Note: the PDK is modified. The flow below ran on IHP SG13G2 with a modified .lib file, in which the cells' delays, pin capacitances and power were randomly rescaled. The results are therefore not those of the original IHP SG13G2. The other PDK files (.lef, .gds, wire RC) are unchanged.

**src/rtl/axis_seq_gen.sv**
```systemverilog
// -----------------------------------------------------------------------------
// axis_seq_gen
//   AXI4-Stream master producing fixed-length packets of a numeric sequence.
//   Each packet starts at cfg_seed; every accepted non-final beat advances the
//   value by the latched mode/step (geometric, add, subtract, constant), all
//   modulo 2^DATA_SIZE. Outputs are registered; tready only affects state.
//
// Parameters
//   DATA_SIZE : tdata width in bits (multiple of 8, >= 8)
//   LEN_W     : width of cfg_pkt_len
//   CNT_W     : width of pkt_count
//
// Ports
//   m00_axis_aclk    in   clock, rising edge
//   m00_axis_areset  in   synchronous reset, active-high
//   m00_axis_enable  in   request to start a packet (sampled in IDLE only)
//   cfg_mode         in   00 geometric, 01 add, 10 subtract, 11 constant
//   cfg_seed         in   first beat value of each packet
//   cfg_step         in   multiplier / increment
//   cfg_pkt_len      in   beats per packet (0 treated as 1)
//   ovf_clr          in   clears ovf_sticky (a simultaneous set wins)
//   m00_axis_tready  in   sink ready
//   m00_axis_tdata   out  sequence value
//   m00_axis_tstrb   out  all ones while tvalid, else 0
//   m00_axis_tvalid  out  beat valid
//   m00_axis_tlast   out  final beat of packet
//   busy             out  high while a packet is in progress
//   pkt_count        out  completed packets, wraps
//   ovf_sticky       out  an emitted value wrapped
// -----------------------------------------------------------------------------
module axis_seq_gen #(
  parameter int unsigned DATA_SIZE = 32,
  parameter int unsigned LEN_W     = 8,
  parameter int unsigned CNT_W     = 16
) (
  input  logic                     m00_axis_aclk,
  input  logic                     m00_axis_areset,
  input  logic                     m00_axis_enable,
  input  logic [1:0]               cfg_mode,
  input  logic [DATA_SIZE-1:0]     cfg_seed,
  input  logic [DATA_SIZE-1:0]     cfg_step,
  input  logic [LEN_W-1:0]         cfg_pkt_len,
  input  logic                     ovf_clr,
  input  logic                     m00_axis_tready,
  output logic [DATA_SIZE-1:0]     m00_axis_tdata,
  output logic [DATA_SIZE/8-1:0]   m00_axis_tstrb,
  output logic                     m00_axis_tvalid,
  output logic                     m00_axis_tlast,
  output logic                     busy,
  output logic [CNT_W-1:0]         pkt_count,
  output logic                     ovf_sticky
);

  localparam int unsigned STRB_W = DATA_SIZE / 8;
  localparam logic [LEN_W-1:0] LEN_ONE = LEN_W'(1);
  localparam logic [CNT_W-1:0] CNT_ONE = CNT_W'(1);

  typedef enum logic {
    IDLE,
    SEND
  } state_e;

  typedef enum logic [1:0] {
    MODE_GEO   = 2'b00,
    MODE_ADD   = 2'b01,
    MODE_SUB   = 2'b10,
    MODE_CONST = 2'b11
  } mode_e;

  state_e                 state_q, state_d;
  mode_e                  mode_q, mode_d;
  logic [DATA_SIZE-1:0]   step_q, step_d;
  logic [LEN_W-1:0]       len_q, len_d;
  logic [LEN_W-1:0]       beat_q, beat_d;
  logic [DATA_SIZE-1:0]   tdata_q, tdata_d;
  logic                   tvalid_q, tvalid_d;
  logic                   tlast_q, tlast_d;
  logic [CNT_W-1:0]       cnt_q, cnt_d;
  logic                   ovf_q, ovf_d;

  logic [2*DATA_SIZE-1:0] prod;
  logic [DATA_SIZE:0]     sum;
  logic [DATA_SIZE:0]     diff;
  logic [DATA_SIZE-1:0]   next_val;
  logic                   next_ovf;
  logic [LEN_W-1:0]       eff_len;
  logic                   handshake;
  logic                   ovf_set;

  // Sequence step and its wrap detection, computed from the current beat.
  always_comb begin
    prod     = {{DATA_SIZE{1'b0}}, tdata_q} * {{DATA_SIZE{1'b0}}, step_q};
    sum      = {1'b0, tdata_q} + {1'b0, step_q};
    diff     = {1'b0, tdata_q} - {1'b0, step_q};
    next_val = tdata_q;
    next_ovf = 1'b0;
    case (mode_q)
      MODE_GEO: begin
        next_val = prod[DATA_SIZE-1:0];
        next_ovf = |prod[2*DATA_SIZE-1:DATA_SIZE];
      end
      MODE_ADD: begin
        next_val = sum[DATA_SIZE-1:0];
        next_ovf = sum[DATA_SIZE];
      end
      MODE_SUB: begin
        next_val = diff[DATA_SIZE-1:0];
        // Borrow shows up as the extension bit of the widened difference.
        next_ovf = diff[DATA_SIZE];
      end
      default: begin
        next_val = tdata_q;
        next_ovf = 1'b0;
      end
    endcase
  end

  assign eff_len   = (cfg_pkt_len == '0) ? LEN_ONE : cfg_pkt_len;
  assign handshake = tvalid_q & m00_axis_tready;

  always_comb begin
    state_d  = state_q;
    mode_d   = mode_q;
    step_d   = step_q;
    len_d    = len_q;
    beat_d   = beat_q;
    tdata_d  = tdata_q;
    tvalid_d = tvalid_q;
    tlast_d  = tlast_q;
    cnt_d    = cnt_q;
    ovf_set  = 1'b0;

    case (state_q)
      IDLE: begin
        if (m00_axis_enable) begin
          state_d  = SEND;
          mode_d   = mode_e'(cfg_mode);
          step_d   = cfg_step;
          len_d    = eff_len;
          beat_d   = '0;
          tdata_d  = cfg_seed;
          tvalid_d = 1'b1;
          tlast_d  = (eff_len == LEN_ONE);
        end
      end
      SEND: begin
        if (handshake) begin
          if (tlast_q) begin
            // tdata deliberately keeps the final value after the packet.
            state_d  = IDLE;
            tvalid_d = 1'b0;
            tlast_d  = 1'b0;
            cnt_d    = cnt_q + CNT_ONE;
          end else begin
            tdata_d  = next_val;
            beat_d   = beat_q + LEN_ONE;
            tlast_d  = ((beat_q + LEN_ONE) == (len_q - LEN_ONE));
            ovf_set  = next_ovf;
          end
        end
      end
      default: begin
        state_d = IDLE;
      end
    endcase

    ovf_d = ovf_q;
    if (ovf_clr) begin
      ovf_d = 1'b0;
    end
    if (ovf_set) begin
      ovf_d = 1'b1;
    end
  end

  always_ff @(posedge m00_axis_aclk) begin
    if (m00_axis_areset) begin
      state_q  <= IDLE;
      mode_q   <= MODE_GEO;
      step_q   <= '0;
      len_q    <= '0;
      beat_q   <= '0;
      tdata_q  <= '0;
      tvalid_q <= 1'b0;
      tlast_q  <= 1'b0;
      cnt_q    <= '0;
      ovf_q    <= 1'b0;
    end else begin
      state_q  <= state_d;
      mode_q   <= mode_d;
      step_q   <= step_d;
      len_q    <= len_d;
      beat_q   <= beat_d;
      tdata_q  <= tdata_d;
      tvalid_q <= tvalid_d;
      tlast_q  <= tlast_d;
      cnt_q    <= cnt_d;
      ovf_q    <= ovf_d;
    end
  end

  assign m00_axis_tdata  = tdata_q;
  assign m00_axis_tstrb  = {STRB_W{tvalid_q}};
  assign m00_axis_tvalid = tvalid_q;
  assign m00_axis_tlast  = tlast_q;
  assign busy            = (state_q == SEND);
  assign pkt_count       = cnt_q;
  assign ovf_sticky      = ovf_q;

endmodule

```
**config.mk**
```make
export PLATFORM = ihp-sg13g2
export DESIGN_NAME = axis_seq_gen
export DESIGN_NICKNAME = d
export VERILOG_FILES = /design/src/rtl/axis_seq_gen.sv
export SDC_FILE = /design/constraint.sdc
export NUM_CORES = 2
export LEC_CHECK = 0
export ABC_AREA = 1
export BUFFER_PORTS_ARGS = -buffer_cell sg13g2_buf_4
export CORE_MARGIN = 22
export CORE_UTILIZATION = 35
export DETAILED_ROUTE_END_ITERATION = 10
export LIB_FILES = /design/modified/sg13g2_stdcell_typ_1p20V_25C.lib
export MAX_ROUTING_LAYER = Metal4
export SLEW_MARGIN = 30
export SYNTH_ARGS = -nofsm -noshare
export SYNTH_HDL_FRONTEND = slang
export SYNTH_SLANG_ARGS = --single-unit
export TNS_END_PERCENT = 100
```
**constraint.sdc**
```tcl
create_clock -name m00_axis_aclk -period 8.6 [get_ports m00_axis_aclk]
set_input_delay 1.29 -clock m00_axis_aclk [delete_from_list [all_inputs] [get_ports m00_axis_aclk]]
set_output_delay 1.29 -clock m00_axis_aclk [all_outputs]
set_load 0.01 [all_outputs]
```
**ihp-sg13g2_excerpts/config.mk**
```make
# Excerpt of ihp-sg13g2/config.mk
# The design's config.mk overrides what is set with ?=.
export DONT_USE_CELLS += \
sg13g2_lgcp_1 \
sg13g2_sighold \
sg13g2_slgcp_1 \
sg13g2_dfrbp_2
export IO_PLACER_V ?= Metal2
export IO_PLACER_H ?= Metal3
export MIN_ROUTING_LAYER    ?= Metal2
export MAX_ROUTING_LAYER    ?= Metal5
```
**ihp-sg13g2_excerpts/tech.lef**
```lef
# Excerpt of ihp-sg13g2/lef/sg13g2_tech.lef
LAYER Metal2
  TYPE ROUTING ;
  DIRECTION VERTICAL ;
  PITCH 0.48 ;
  WIDTH 0.20 ;
END Metal2
LAYER Metal3
  TYPE ROUTING ;
  DIRECTION HORIZONTAL ;
  PITCH 0.42 ;
  WIDTH 0.20 ;
END Metal3
LAYER Metal4
  TYPE ROUTING ;
  DIRECTION VERTICAL ;
  PITCH 0.48 ;
  WIDTH 0.20 ;
END Metal4
LAYER Metal5
  TYPE ROUTING ;
  DIRECTION HORIZONTAL ;
  PITCH 0.42 ;
  WIDTH 0.20 ;
END Metal5
# Excerpt of ihp-sg13g2/lef/sg13g2_stdcell.lef
SITE CoreSite
  CLASS CORE ;
  SIZE 0.48 BY 3.78 ;
END CoreSite
```
**ihp-sg13g2_excerpts/setRC.tcl**
```tcl
# Excerpt of ihp-sg13g2/setRC.tcl
# kohm/um and pF/um, for estimates until the routed wires are extracted.
set_layer_rc -layer Metal2 -resistance 2.53519E-03 -capacitance 1.69121E-04
set_layer_rc -layer Metal3 -resistance 1.54329E-03 -capacitance 1.82832E-04
set_layer_rc -layer Metal4 -resistance 6.31424E-04 -capacitance 1.66454E-04
set_layer_rc -layer Metal5 -resistance 6.84051E-04 -capacitance 8.57431E-05
set_wire_rc -signal -resistance 2.07259E-03 -capacitance 1.73072E-04
set_wire_rc -clock -resistance 2.48603E-03 -capacitance 1.44812E-04
```
**ihp-sg13g2_excerpts/modified/cells.lib**
```liberty
/* modified .lib (not the original values) */
/* Excerpt of the modified library that the flow read. Cells: for some kinds of gate, the type with
   the most instances after synthesis. Some cells of the worst setup path after layout are included.
   Some of that path's arcs have their delay table, with only the index points near the path's slews
   and loads. Further tables are examples, with their first few index points only. Other cells,
   attributes and tables are omitted. */
/* /design/modified/sg13g2_stdcell_typ_1p20V_25C.lib (modified) */
library (sg13g2_stdcell_typ_1p20V_25C) {
  delay_model : table_lookup;
  capacitive_load_unit (1,pf);
  leakage_power_unit : "1pW";
  time_unit : "1ns";
  voltage_unit : "1V";
  nom_voltage : 1.2;
  power_lut_template (POWER_7x7ds1) {
    variable_1 : input_transition_time;
    variable_2 : total_output_net_capacitance;
  }
  lu_table_template (TIMING_DELAY_7x7ds1) {
    variable_1 : input_net_transition;
    variable_2 : total_output_net_capacitance;
  }
  cell (sg13g2_a21oi_1) {
    area : 9.072;
    cell_leakage_power : 206.059;
    pin (Y) {
      direction : "output";
      function : "!((A1*A2)+B1)";
    }
    pin (A1) {
      direction : "input";
      capacitance : 0.00337559;
    }
    pin (A2) {
      direction : "input";
      capacitance : 0.00341543;
    }
    pin (B1) {
      direction : "input";
      capacitance : 0.00322368;
    }
  }
  cell (sg13g2_a21oi_2) {
    area : 14.5152;
    pin (Y) {
      direction : "output";
      function : "!((A1*A2)+B1)";
      timing () {
        related_pin : "A1";
        timing_sense : negative_unate;
        timing_type : combinational;
        cell_fall (TIMING_DELAY_7x7ds1) {
          index_1 ("0.0966, 0.174, 0.3294");
          index_2 ("0.001, 0.0468, 0.078");
          values ( \
            "0.0713708, 0.196739, 0.269155", \
            "0.0903451, 0.237988, 0.314573", \
            "0.116422, 0.303371, 0.392613" \
          );
        }
      }
    }
    pin (A1) {
      direction : "input";
      capacitance : 0.0065106;
    }
    pin (A2) {
      direction : "input";
      capacitance : 0.00680991;
    }
    pin (B1) {
      direction : "input";
      capacitance : 0.00631692;
    }
  }
  cell (sg13g2_and2_1) {
    area : 9.072;
    cell_leakage_power : 188.526;
    pin (X) {
      direction : "output";
      function : "(A*B)";
      timing () {
        related_pin : "A";
        timing_sense : positive_unate;
        timing_type : combinational;
        cell_fall (TIMING_DELAY_7x7ds1) {
          index_1 ("0.0966, 0.174, 0.3294");
          index_2 ("0.001, 0.0234, 0.039");
          values ( \
            "0.0998306, 0.163446, 0.202369", \
            "0.123047, 0.188441, 0.227593", \
            "0.155583, 0.225039, 0.264167" \
          );
        }
      }
    }
    pin (A) {
      direction : "input";
      capacitance : 0.0029748;
    }
    pin (B) {
      direction : "input";
      capacitance : 0.00296726;
    }
  }
  cell (sg13g2_buf_1) {
    area : 7.2576;
    cell_leakage_power : 125.761;
    pin (X) {
      direction : "output";
      function : "A";
      timing () {
        related_pin : "A";
        timing_sense : positive_unate;
        timing_type : combinational;
        cell_rise (TIMING_DELAY_7x7ds1) {
          index_1 ("0.0966, 0.174, 0.3294");
          index_2 ("0.001, 0.0234");
          values ( \
            "0.122802, 0.220857", \
            "0.153606, 0.252753", \
            "0.196704, 0.300002" \
          );
        }
      }
    }
    pin (A) {
      direction : "input";
      capacitance : 0.00242183;
    }
  }
  cell (sg13g2_dfrbpq_1) {
    area : 48.9888;
    cell_leakage_power : 1061.87;
    pin (Q) {
      direction : "output";
      function : "IQ";
      timing () {
        related_pin : "CLK";
        timing_sense : non_unate;
        timing_type : rising_edge;
        cell_rise (TIMING_DELAY_7x7ds1) {
          index_1 ("0.0186, 0.0966");
          index_2 ("0.001, 0.0234, 0.039");
          values ( \
            "0.218837, 0.310178, 0.370821", \
            "0.271436, 0.363583, 0.424388" \
          );
        }
      }
    }
    pin (CLK) {
      direction : "input";
      capacitance : 0.00329592;
    }
    pin (D) {
      direction : "input";
      capacitance : 0.00168935;
    }
    pin (RESET_B) {
      direction : "input";
      capacitance : 0.00605313;
    }
    ff (IQ,IQN) {
      clear : "RESET_B'";
      clocked_on : "CLK";
      next_state : "D";
    }
  }
  cell (sg13g2_inv_1) {
    area : 5.4432;
    cell_leakage_power : 103.325;
    pin (Y) {
      direction : "output";
      function : "!(A)";
      timing () {
        related_pin : "A";
        timing_sense : negative_unate;
        timing_type : combinational;
        cell_rise (TIMING_DELAY_7x7ds1) {
          index_1 ("0.0186, 0.0966");
          index_2 ("0.001, 0.0234");
          values ( \
            "0.0224155, 0.0925376", \
            "0.0434184, 0.138843" \
          );
        }
      }
    }
    pin (A) {
      direction : "input";
      capacitance : 0.00249468;
    }
  }
  cell (sg13g2_nand2_1) {
    area : 7.2576;
    cell_leakage_power : 116.181;
    pin (Y) {
      direction : "output";
      function : "!(A*B)";
      internal_power () {
        related_pin : "B";
        rise_power (POWER_7x7ds1) {
          index_1 ("0.0186, 0.0966, 0.174");
          index_2 ("0.001, 0.0234");
          values ( \
            "0.00159206, 0.00171248", \
            "0.00146756, 0.00160138", \
            "0.00156251, 0.00155105" \
          );
        }
      }
    }
    pin (A) {
      direction : "input";
      capacitance : 0.00268391;
    }
    pin (B) {
      direction : "input";
      capacitance : 0.00276965;
    }
  }
  cell (sg13g2_nand2_2) {
    area : 10.8864;
    pin (Y) {
      direction : "output";
      function : "!(A*B)";
      timing () {
        related_pin : "B";
        timing_sense : negative_unate;
        timing_type : combinational;
        cell_fall (TIMING_DELAY_7x7ds1) {
          index_1 ("0.0966, 0.174");
          index_2 ("0.001, 0.0468");
          values ( \
            "0.0848861, 0.251826", \
            "0.104675, 0.29852" \
          );
        }
      }
    }
    pin (A) {
      direction : "input";
      capacitance : 0.00520021;
    }
    pin (B) {
      direction : "input";
      capacitance : 0.00531321;
    }
  }
  cell (sg13g2_nor2_1) {
    area : 7.2576;
    cell_leakage_power : 113.605;
    pin (Y) {
      direction : "output";
      function : "!(A+B)";
      internal_power () {
        related_pin : "B";
        rise_power (POWER_7x7ds1) {
          index_1 ("0.0186, 0.0966");
          index_2 ("0.001, 0.0234, 0.039");
          values ( \
            "0.00210409, 0.00249764, 0.0025", \
            "0.00202551, 0.00225905, 0.0022925" \
          );
        }
      }
    }
    pin (A) {
      direction : "input";
      capacitance : 0.00288865;
    }
    pin (B) {
      direction : "input";
      capacitance : 0.00277311;
    }
  }
  cell (sg13g2_nor2b_2) {
    area : 12.7008;
    pin (Y) {
      direction : "output";
      function : "!(A+!B_N)";
      timing () {
        related_pin : "B_N";
        timing_sense : positive_unate;
        timing_type : combinational;
        cell_rise (TIMING_DELAY_7x7ds1) {
          index_1 ("0.0186, 0.0966");
          index_2 ("0.001, 0.0468, 0.078");
          values ( \
            "0.107624, 0.293155, 0.416179", \
            "0.15972, 0.345414, 0.468828" \
          );
        }
      }
    }
    pin (A) {
      direction : "input";
      capacitance : 0.00538807;
    }
    pin (B_N) {
      direction : "input";
      capacitance : 0.00254645;
    }
  }
  cell (sg13g2_o21ai_1) {
    area : 9.072;
    cell_leakage_power : 291.272;
    pin (Y) {
      direction : "output";
      function : "!((A1+A2)*B1)";
      timing () {
        related_pin : "A2";
        timing_sense : negative_unate;
        timing_type : combinational;
        cell_rise (TIMING_DELAY_7x7ds1) {
          index_1 ("0.0966, 0.174");
          index_2 ("0.001, 0.0234");
          values ( \
            "0.0870184, 0.249472", \
            "0.107457, 0.283927" \
          );
        }
      }
    }
    pin (A1) {
      direction : "input";
      capacitance : 0.00340527;
    }
    pin (A2) {
      direction : "input";
      capacitance : 0.00337401;
    }
    pin (B1) {
      direction : "input";
      capacitance : 0.00324173;
    }
  }
  cell (sg13g2_or2_1) {
    area : 9.072;
    cell_leakage_power : 250.471;
    pin (X) {
      direction : "output";
      function : "(A+B)";
      timing () {
        related_pin : "A";
        timing_sense : positive_unate;
        timing_type : combinational;
        cell_fall (TIMING_DELAY_7x7ds1) {
          index_1 ("0.0186, 0.0966");
          index_2 ("0.001, 0.0234");
          values ( \
            "0.0834555, 0.141638", \
            "0.109879, 0.168802" \
          );
        }
      }
    }
    pin (A) {
      direction : "input";
      capacitance : 0.00301187;
    }
    pin (B) {
      direction : "input";
      capacitance : 0.00280249;
    }
  }
  cell (sg13g2_tiehi) {
    area : 7.2576;
    cell_leakage_power : 110.906;
    pin (L_HI) {
      direction : "output";
      function : "1";
    }
  }
  cell (sg13g2_xnor2_1) {
    area : 14.5152;
    cell_leakage_power : 436.278;
    pin (Y) {
      direction : "output";
      function : "!(A^B)";
      timing () {
        related_pin : "A";
        timing_sense : non_unate;
        timing_type : combinational;
        cell_rise (TIMING_DELAY_7x7ds1) {
          index_1 ("0.0186, 0.0966, 0.174");
          index_2 ("0.001, 0.0234, 0.039");
          values ( \
            "0.0761545, 0.260981, 0.386886", \
            "0.114713, 0.306016, 0.432431", \
            "0.138666, 0.344914, 0.47242" \
          );
        }
      }
      internal_power () {
        related_pin : "B";
        rise_power (POWER_7x7ds1) {
          index_1 ("0.0186, 0.0966");
          index_2 ("0.001, 0.0234");
          values ( \
            "0.00795466, 0.0079216", \
            "0.00761747, 0.00777512" \
          );
        }
      }
    }
    pin (A) {
      direction : "input";
      capacitance : 0.00663371;
    }
    pin (B) {
      direction : "input";
      capacitance : 0.00600421;
    }
  }
}
```
The following results are with the modified .lib, not the original.
Word level (Yosys, flattened, before mapping)

Index checks and enable logic that the tools add are counted.

Output and inout port bits: 56
Logic and storage cells: 65
Bits of input ports: 79
Register bits after elaboration: 102

Reduce and logical (&&, ||, !) cells: 10
Bitwise logic cells: 2
$add $sub $neg: 5
Multipliers: 1
Eq/ne operators: 9
Multiplexer cells: 28

Operators with widths:

| cell                                                                    | number |
|---|---|
| 32-bit two-way mux                                                      | 3 |
| 32-bit case mux with 3 select lines                                     | 1 |
| 32-bit by 32-bit multiplier with 64-bit output                          | 1 |
| 32-bit case mux with 2 select lines                                     | 1 |
| 32-bit by 32-bit adder with 33-bit output                               | 1 |
| 32-bit by 32-bit subtractor with 33-bit output                          | 1 |
| 8-bit two-way mux                                                       | 4 |
| 32-bit OR reduction                                                     | 1 |
| 16-bit by 1-bit adder with 16-bit output, second input constant         | 1 |
| 8-bit case mux with 2 select lines                                      | 1 |
| 1-bit two-way mux                                                       | 14 |
| 3-bit AND reduction                                                     | 3 |
| 8-bit by 1-bit adder with 8-bit output, second input constant           | 1 |
| 8-bit by 1-bit == test with 1-bit output, second input constant         | 1 |
| 8-bit == test                                                           | 1 |
| 8-bit zero test                                                         | 1 |
| 8-bit by 1-bit subtractor with 8-bit output, second input constant      | 1 |
| 1-bit case mux with 2 select lines                                      | 3 |
| 2-bit by 1-bit inequality test with 1-bit output, second input constant | 2 |
| 2-bit inequality test, second input constant                            | 2 |
| 4-bit by 1-bit inequality test with 1-bit output, second input constant | 1 |
| 2-bit AND reduction                                                     | 2 |
| 4-bit AND reduction                                                     | 1 |
| 1-bit case mux with 3 select lines                                      | 1 |
| other kinds (6)                                                         | 6 |

Logic depth before layout (Yosys ltp)

Word-level depth: 7
Gate-level depth with buffers: 62
Depth with buffers taken out: 61

Least setup slack after synthesis

OpenSTA, ideal clock, no wires.

Path kind: flip-flop to flip-flop
Start: register tdata_q[3], in the netlist m00_axis_tdata[3]
End: register ovf_q, in the netlist ovf_sticky
Stages on the path, launching flop included: 54
Path slack: 1669 ps
Clock period less this slack: 6931 ps
Path buffers: 7
Required time: 8412 ps
Setup time: 188 ps
Data arrival time: 6743 ps
Path through: dfrbpq_1 -> buf_16 -> buf_16 -> buf_16 -> nand2_2 -> o21ai_1 -> xor2_1 -> nand2_2 -> nand2_2 -> nor2_2 -> o21ai_1 -> nand2_2 -> nor2_2 -> o21ai_1 -> buf_4 -> a21oi_2 -> o21ai_1 -> buf_4 -> [... 18 more ...] -> nand2_2 -> o21ai_1 -> a21oi_2 -> o21ai_1 -> a21oi_2 -> o21ai_1 -> a21oi_2 -> o21ai_1 -> buf_8 -> nand3_1 -> a21oi_2 -> nor2_2 -> nor2_2 -> nand4_1 -> nor2b_2 -> a21oi_2 -> o21ai_1 -> a21oi_2

Cells in the longest elaborated chain, start to end: 7
Elaborated cells on any way between the ends: 10
Classes of those cells: 2 x add/sub; 1 x mul; 5 x mux; 2 x reduce/logical

RTL lines:

| element                                                        | line | text |
|---|---|---|
| from (decl)                                                    | 75   | `logic [DATA_SIZE-1:0] tdata_q, tdata_d;` |
| from (signal assigned)                                         | 194  | `tdata_q <= tdata_d;` |
| 32-bit by 32-bit multiplier with 64-bit output                 | 92   | `prod = {{DATA_SIZE{1'b0}}, tdata_q} * {{DATA_SIZE{1'b0}}, step_q};` |
| 32-bit OR reduction                                            | 100  | `next_ovf = \|prod[2*DATA_SIZE-1:DATA_SIZE];` |
| 1-bit case mux with 3 select lines *                           | 97   | `case (mode_q)` |
| 1-bit two-way mux *                                            | 148  | `if (tlast_q) begin` |
| 1-bit two-way mux *                                            | 147  | `if (handshake) begin` |
| 1-bit two-way mux *                                            | 133  | `case (state_q)` |
| 1-bit two-way mux / 2-bit nonzero test (equally long branches) | --   |  |
| to (signal assigned)                                           | 198  | `ovf_q <= ovf_d;` |
| to (decl)                                                      | 79   | `logic ovf_q, ovf_d;` |

Every way passes the cells marked *; elsewhere a longest branch is shown, timed or not.
A chain may end at the register's enable or synchronous reset.

Worst setup path in the final report

Start: register tdata_q[2], in the netlist m00_axis_tdata[2]
End: register ovf_q, in the netlist ovf_sticky

Same word-level chain as after synthesis.

Cells and area after synthesis, for the excerpt's cell types

Cells by type:

| library cell                  | number | total area (um^2) |
|---|---|---|
| nor2_1                        | 2377   | 17251.3 |
| nand2_1                       | 1138   | 8259.1 |
| inv_1                         | 1042   | 5671.8 |
| xnor2_1                       | 960    | 13934.6 |
| a21oi_1                       | 773    | 7012.7 |
| o21ai_1                       | 737    | 6686.1 |
| and2_1                        | 259    | 2349.6 |
| buf_1                         | 118    | 856.4 |
| nand2_2                       | 116    | 1262.8 |
| dfrbpq_1                      | 102    | 4996.9 |
| a21oi_2                       | 77     | 1117.7 |
| or2_1                         | 16     | 145.2 |
| nor2b_2                       | 11     | 139.7 |
| tiehi                         | 1      | 7.3 |
| types not in the excerpt (29) | 1552   | 19556.1 |
| all cells                     | 9279   | 89247.2 |

Slew, load and delay along the final worst setup path

Loads are pin plus wire capacitance. Wire resistance can move a delay away from a plain table lookup.

Path kind: flip-flop to flip-flop
Clock arrival at the launching flip-flop: 0.3621 ns

Arc by arc:

| library cell      | timing arc | edges        | wire delay to the input (ns) | input slew (ns) | load capacitance (pF) | cell delay (ns) |
|---|---|---|---|---|---|---|
| dfrbpq_1          | CLK -> Q   | rise -> rise | 0.0000                       | 0.0463          | 0.0197                | 0.3139 |
| buf_2             | A -> X     | rise -> rise | 0.0001                       | 0.1223          | 0.0533                | 0.2682 |
| buf_2             | A -> X     | rise -> rise | 0.0026                       | 0.1707          | 0.0301                | 0.2408 |
| nand2_2           | B -> Y     | rise -> fall | 0.0002                       | 0.1091          | 0.0393                | 0.2303 |
| xor2_1            | B -> X     | fall -> fall | 0.0014                       | 0.1971          | 0.0076                | 0.2196 |
| and2_1            | A -> X     | fall -> fall | 0.0000                       | 0.1309          | 0.0096                | 0.1348 |
| nor2_2            | B -> Y     | fall -> rise | 0.0001                       | 0.0462          | 0.0208                | 0.1407 |
| xnor2_1           | A -> Y     | rise -> rise | 0.0006                       | 0.1419          | 0.0109                | 0.2167 |
| nand2_1           | A -> Y     | rise -> fall | 0.0001                       | 0.1818          | 0.0042                | 0.1278 |
| inv_1             | A -> Y     | fall -> rise | 0.0001                       | 0.0929          | 0.0094                | 0.0775 |
| a21oi_1           | B1 -> Y    | rise -> fall | 0.0001                       | 0.0626          | 0.0125                | 0.0764 |
| nor2_1            | B -> Y     | fall -> rise | 0.0002                       | 0.1114          | 0.0072                | 0.1392 |
| [... 31 more ...] | --         | --           | --                           | --              | --                    | -- |
| o21ai_1           | A1 -> Y    | fall -> rise | 0.0001                       | 0.0795          | 0.0153                | 0.1890 |
| buf_1             | A -> X     | rise -> rise | 0.0002                       | 0.1802          | 0.0069                | 0.1815 |
| and2_1            | A -> X     | rise -> rise | 0.0000                       | 0.0626          | 0.0045                | 0.1057 |
| o21ai_1           | A2 -> Y    | rise -> fall | 0.0000                       | 0.0370          | 0.0037                | 0.0560 |
| or2_1             | A -> X     | fall -> fall | 0.0000                       | 0.0478          | 0.0110                | 0.1194 |
| nor3_2            | B -> Y     | fall -> rise | 0.0002                       | 0.0457          | 0.0048                | 0.1240 |
| o21ai_1           | B1 -> Y    | rise -> fall | 0.0000                       | 0.0935          | 0.0038                | 0.0637 |
| nor2_1            | B -> Y     | fall -> rise | 0.0000                       | 0.0587          | 0.0039                | 0.0893 |
| nor2b_2           | B_N -> Y   | rise -> rise | 0.0000                       | 0.0776          | 0.0109                | 0.1872 |
| a21oi_2           | A1 -> Y    | rise -> fall | 0.0002                       | 0.1271          | 0.0220                | 0.1399 |
| o21ai_1           | A2 -> Y    | fall -> rise | 0.0009                       | 0.1056          | 0.0078                | 0.1391 |
| a21oi_2           | A1 -> Y    | rise -> fall | 0.0001                       | 0.1168          | 0.0029                | 0.0818 |

Data arrival time: 8.8164 ns
Required time: 8.7983 ns
Path slack: -0.0181 ns

The following results are with the modified .lib, not the original.
==> metrics.cfg <==
[outcome]
outcome=complete, but fails checks
violations=max-fanout violations, negative setup slack

[global_routing]
grt_pass1_wl_um=386500
track_usage=0.1492
antenna_found_initial=2
grt_pass1_vias=55210
grt_start_max_net_pins=17
grt_overflow_total=0

[clock_tree]
cts_tree=built
clk_latency_ns=0.38
cts.sinks=102
cts_hold_buf=0
htreeDepth=4
clk_transition_reported_paths_ns=0.05
clock_path_buffers=2
cts_buffers=17
cts_root_buf=buf_16

[critical_path]
rr_startpoint=m00_axis_tdata[2]$_SDFFE_PP0P_
critPathLaunch=m00_axis_tdata[2]$_SDFFE_PP0P_
timing.rr.end=ovf_sticky$_SDFFE_PP0P_
cp.required_ns=8.80
slowest_stage=xnor2_1
cp_data_arrival_time_ns=8.82
path_depth=54
cpLargestDelayFamily=simple AND/OR/NAND/NOR gates
endpoint_kind=register
worstPathMaxFanout=3
regToRegSetupSlack_ns=-0.02
critPathCapture=ovf_sticky$_SDFFE_PP0P_
crit_buf_inv=10
cp_common_cell=o21ai_1
worstSetupPathType=register to register
critPathLaunchType=register
slowest_delay_ns=0.35
worstRegToRegCells=54

[floorplanning]
die_x_um=549.0
core_area_um2=253600
io_pins=135
tap_cells=0
die_height_um=549.0
die-area_um2=301400
start_util=0.3519
fp-row-count=133

[sta]
drv_fanout=1
final.period_utilization=1.002
tightest_slew_ns=0.8106
rsz0062_at_grt=yes
slew_viol_final=0
hold_viol=0
hold_slack_ns=0.4234
setup_violations=1
timing.fmax_mhz=116.0
setup_slack_ns=-0.01812
min_period_ns=8.618
fin_worst_skew_ns=0.01954
relSlewSlack=0.6767
tns_ns=-0.01812

[final_layout]
final_area_um2=94650
drive_gt1_frac=0.08858
finish.net_count=10160
fillers=17450
multi_input_area_um2=71140
antenna_cells=0
fin_util=0.3732
seqCellArea_um2=5039
instances_no_fill=10090
synthToLayoutAreaGrowth_pct=6.050

[yosys]
synth_compound_area_frac=0.1756
syn_inst=9279
synth_top_area_frac=0.1933
synthXorXnorAreaFrac=0.2054
yosys_warnings=1
ys.flop_type=dfrbpq_1
synthSimpleGateAreaFrac=0.4134
synth.most_common_cell=nor2_1
netlist_area_um2=89250
netlist-cell-type-count=43
yosys.area.top_type=nor2_1
synth_commonest_cells=nor2_1 (2377), nand2_1 (1138), inv_1 (1042)
synth_area_per_cell_um2=9.618
synth_comb_area_leader=simple AND/OR/NAND/NOR gates
ys_ff_latch=102
yosysSeqAreaShare=0.05599
synthMuxAreaShare=0
synthTopCellsByArea=nor2_1 (19%), xnor2_1 (16%), nand2_1 (9.3%)

[routing]
dr_wl_metal3_um=117100
drt_iter0_markers=4295
wl_per_cell_um=26.01
wl_metal4_um=25260
ant_nets=0
drc=0
detail_route.vias_per_cell=5.935
drt-metal2-wl_um=120100
dr_total_vias=59900
first_pass_iters=5
wirelength_um=262500

[place]
place_ws_ns=-0.4471
place_hpwl_um=228200
place.gp.congestion=0.7282
place_inst=10010
place_area_um2=92620
numPortBuffers=134

[min_path]
hold_path.class=register to register
worstHoldPathCells=2

[power_and_ir_drop]
power.total_mw=4.555
vdd_drop_max_mv=2.505
power_leakage_nw=19140
cellPowerDensity_nw_per_um2=48.12

[job]
maxCapViolCount=0

[layer usage]
layer   share of wire  up-vias  track usage
Metal1              -    30020            -
Metal2           0.46    26960       0.2560
Metal3           0.45     2922       0.1770
Metal4          0.096        0     0.007951
Metal5              0        -            -
[flip-flops by register name, summed over array words and instances (netlist names), 2 cells and up]
register / flops
len_q: 8
step_q: 32
m00_axis_tdata: 32
pkt_count: 16
mode_q: 2
beat_q: 8
[repair_timing]
action / 4_1_cts / 5_1_grt
resized for setup: 4 / 151
setup buffers: 3 / 59
endpoints found under the setup margin: 1 / 3
pin swaps: 4 / 120
[logic make-up after synthesis]
kind of cell	Yosys count
other	1
xor gates and xnor gates	1263
and+or+nand+nor	4694
AOI/OAI and AO/OA	1657
DFF	102
buffers and inverters	1562
[placed cells by master, fill, tap and decap left out, types with 84 or more instances in the layout]
master,synthesis,final
a21oi_1,773,760
a21oi_2,77,90
and2_1,259,259
buf_1,118,768
buf_2,100,106
buf_4,66,192
inv_1,1042,1040
inv_2,85,84
nand2_1,1138,1116
nand2_2,116,138
nand2b_1,87,87
nor2_1,2377,2358
nor2_2,128,147
nor2b_1,374,371
nor3_1,86,85
o21ai_1,737,737
tiehi,1,102
xnor2_1,960,960
xor2_1,303,303
[tightest hold or removal path: stages (launching register included)]
cell      delay [ns]
dfrbpq_1        0.26
inv_2           0.06
a21oi_1         0.06
[worst min-delay path by stage]
stage | from | endpoint | slack, ns
global route | mode_q[0]$_SDFFE_PP0P_ | mode_q[0]$_SDFFE_PP0P_ | 0.47
global placement | pkt_count[15]$_SDFFE_PP0P_ | pkt_count[15]$_SDFFE_PP0P_ | 0.40
detailed placement | mode_q[0]$_SDFFE_PP0P_ | mode_q[0]$_SDFFE_PP0P_ | 0.41
floorplan | mode_q[0]$_SDFFE_PP0P_ | mode_q[0]$_SDFFE_PP0P_ | 0.39
finish | mode_q[0]$_SDFFE_PP0P_ | mode_q[0]$_SDFFE_PP0P_ | 0.42
CTS | mode_q[0]$_SDFFE_PP0P_ | mode_q[0]$_SDFFE_PP0P_ | 0.42
[where the power goes]
| part | internal [mW] | switching, mW |
|---|---|---|
| clock | 0.198 | 0.185 |
| sequential | 0.463 | 0.0380 |
| combinational | 1.20 | 2.45 |
[final cells by class]
cell class,count,share of cell area
Timing Repair Buffer,1102,0.1087
Inverter,1146,0.06901
Sequential cell,102,0.05323
Clock buffer,27,0.009681
Tie cell,102,0.007821
Multi-Input combinational cell,7614,0.7516
Power figures use the tool's default switching activity.
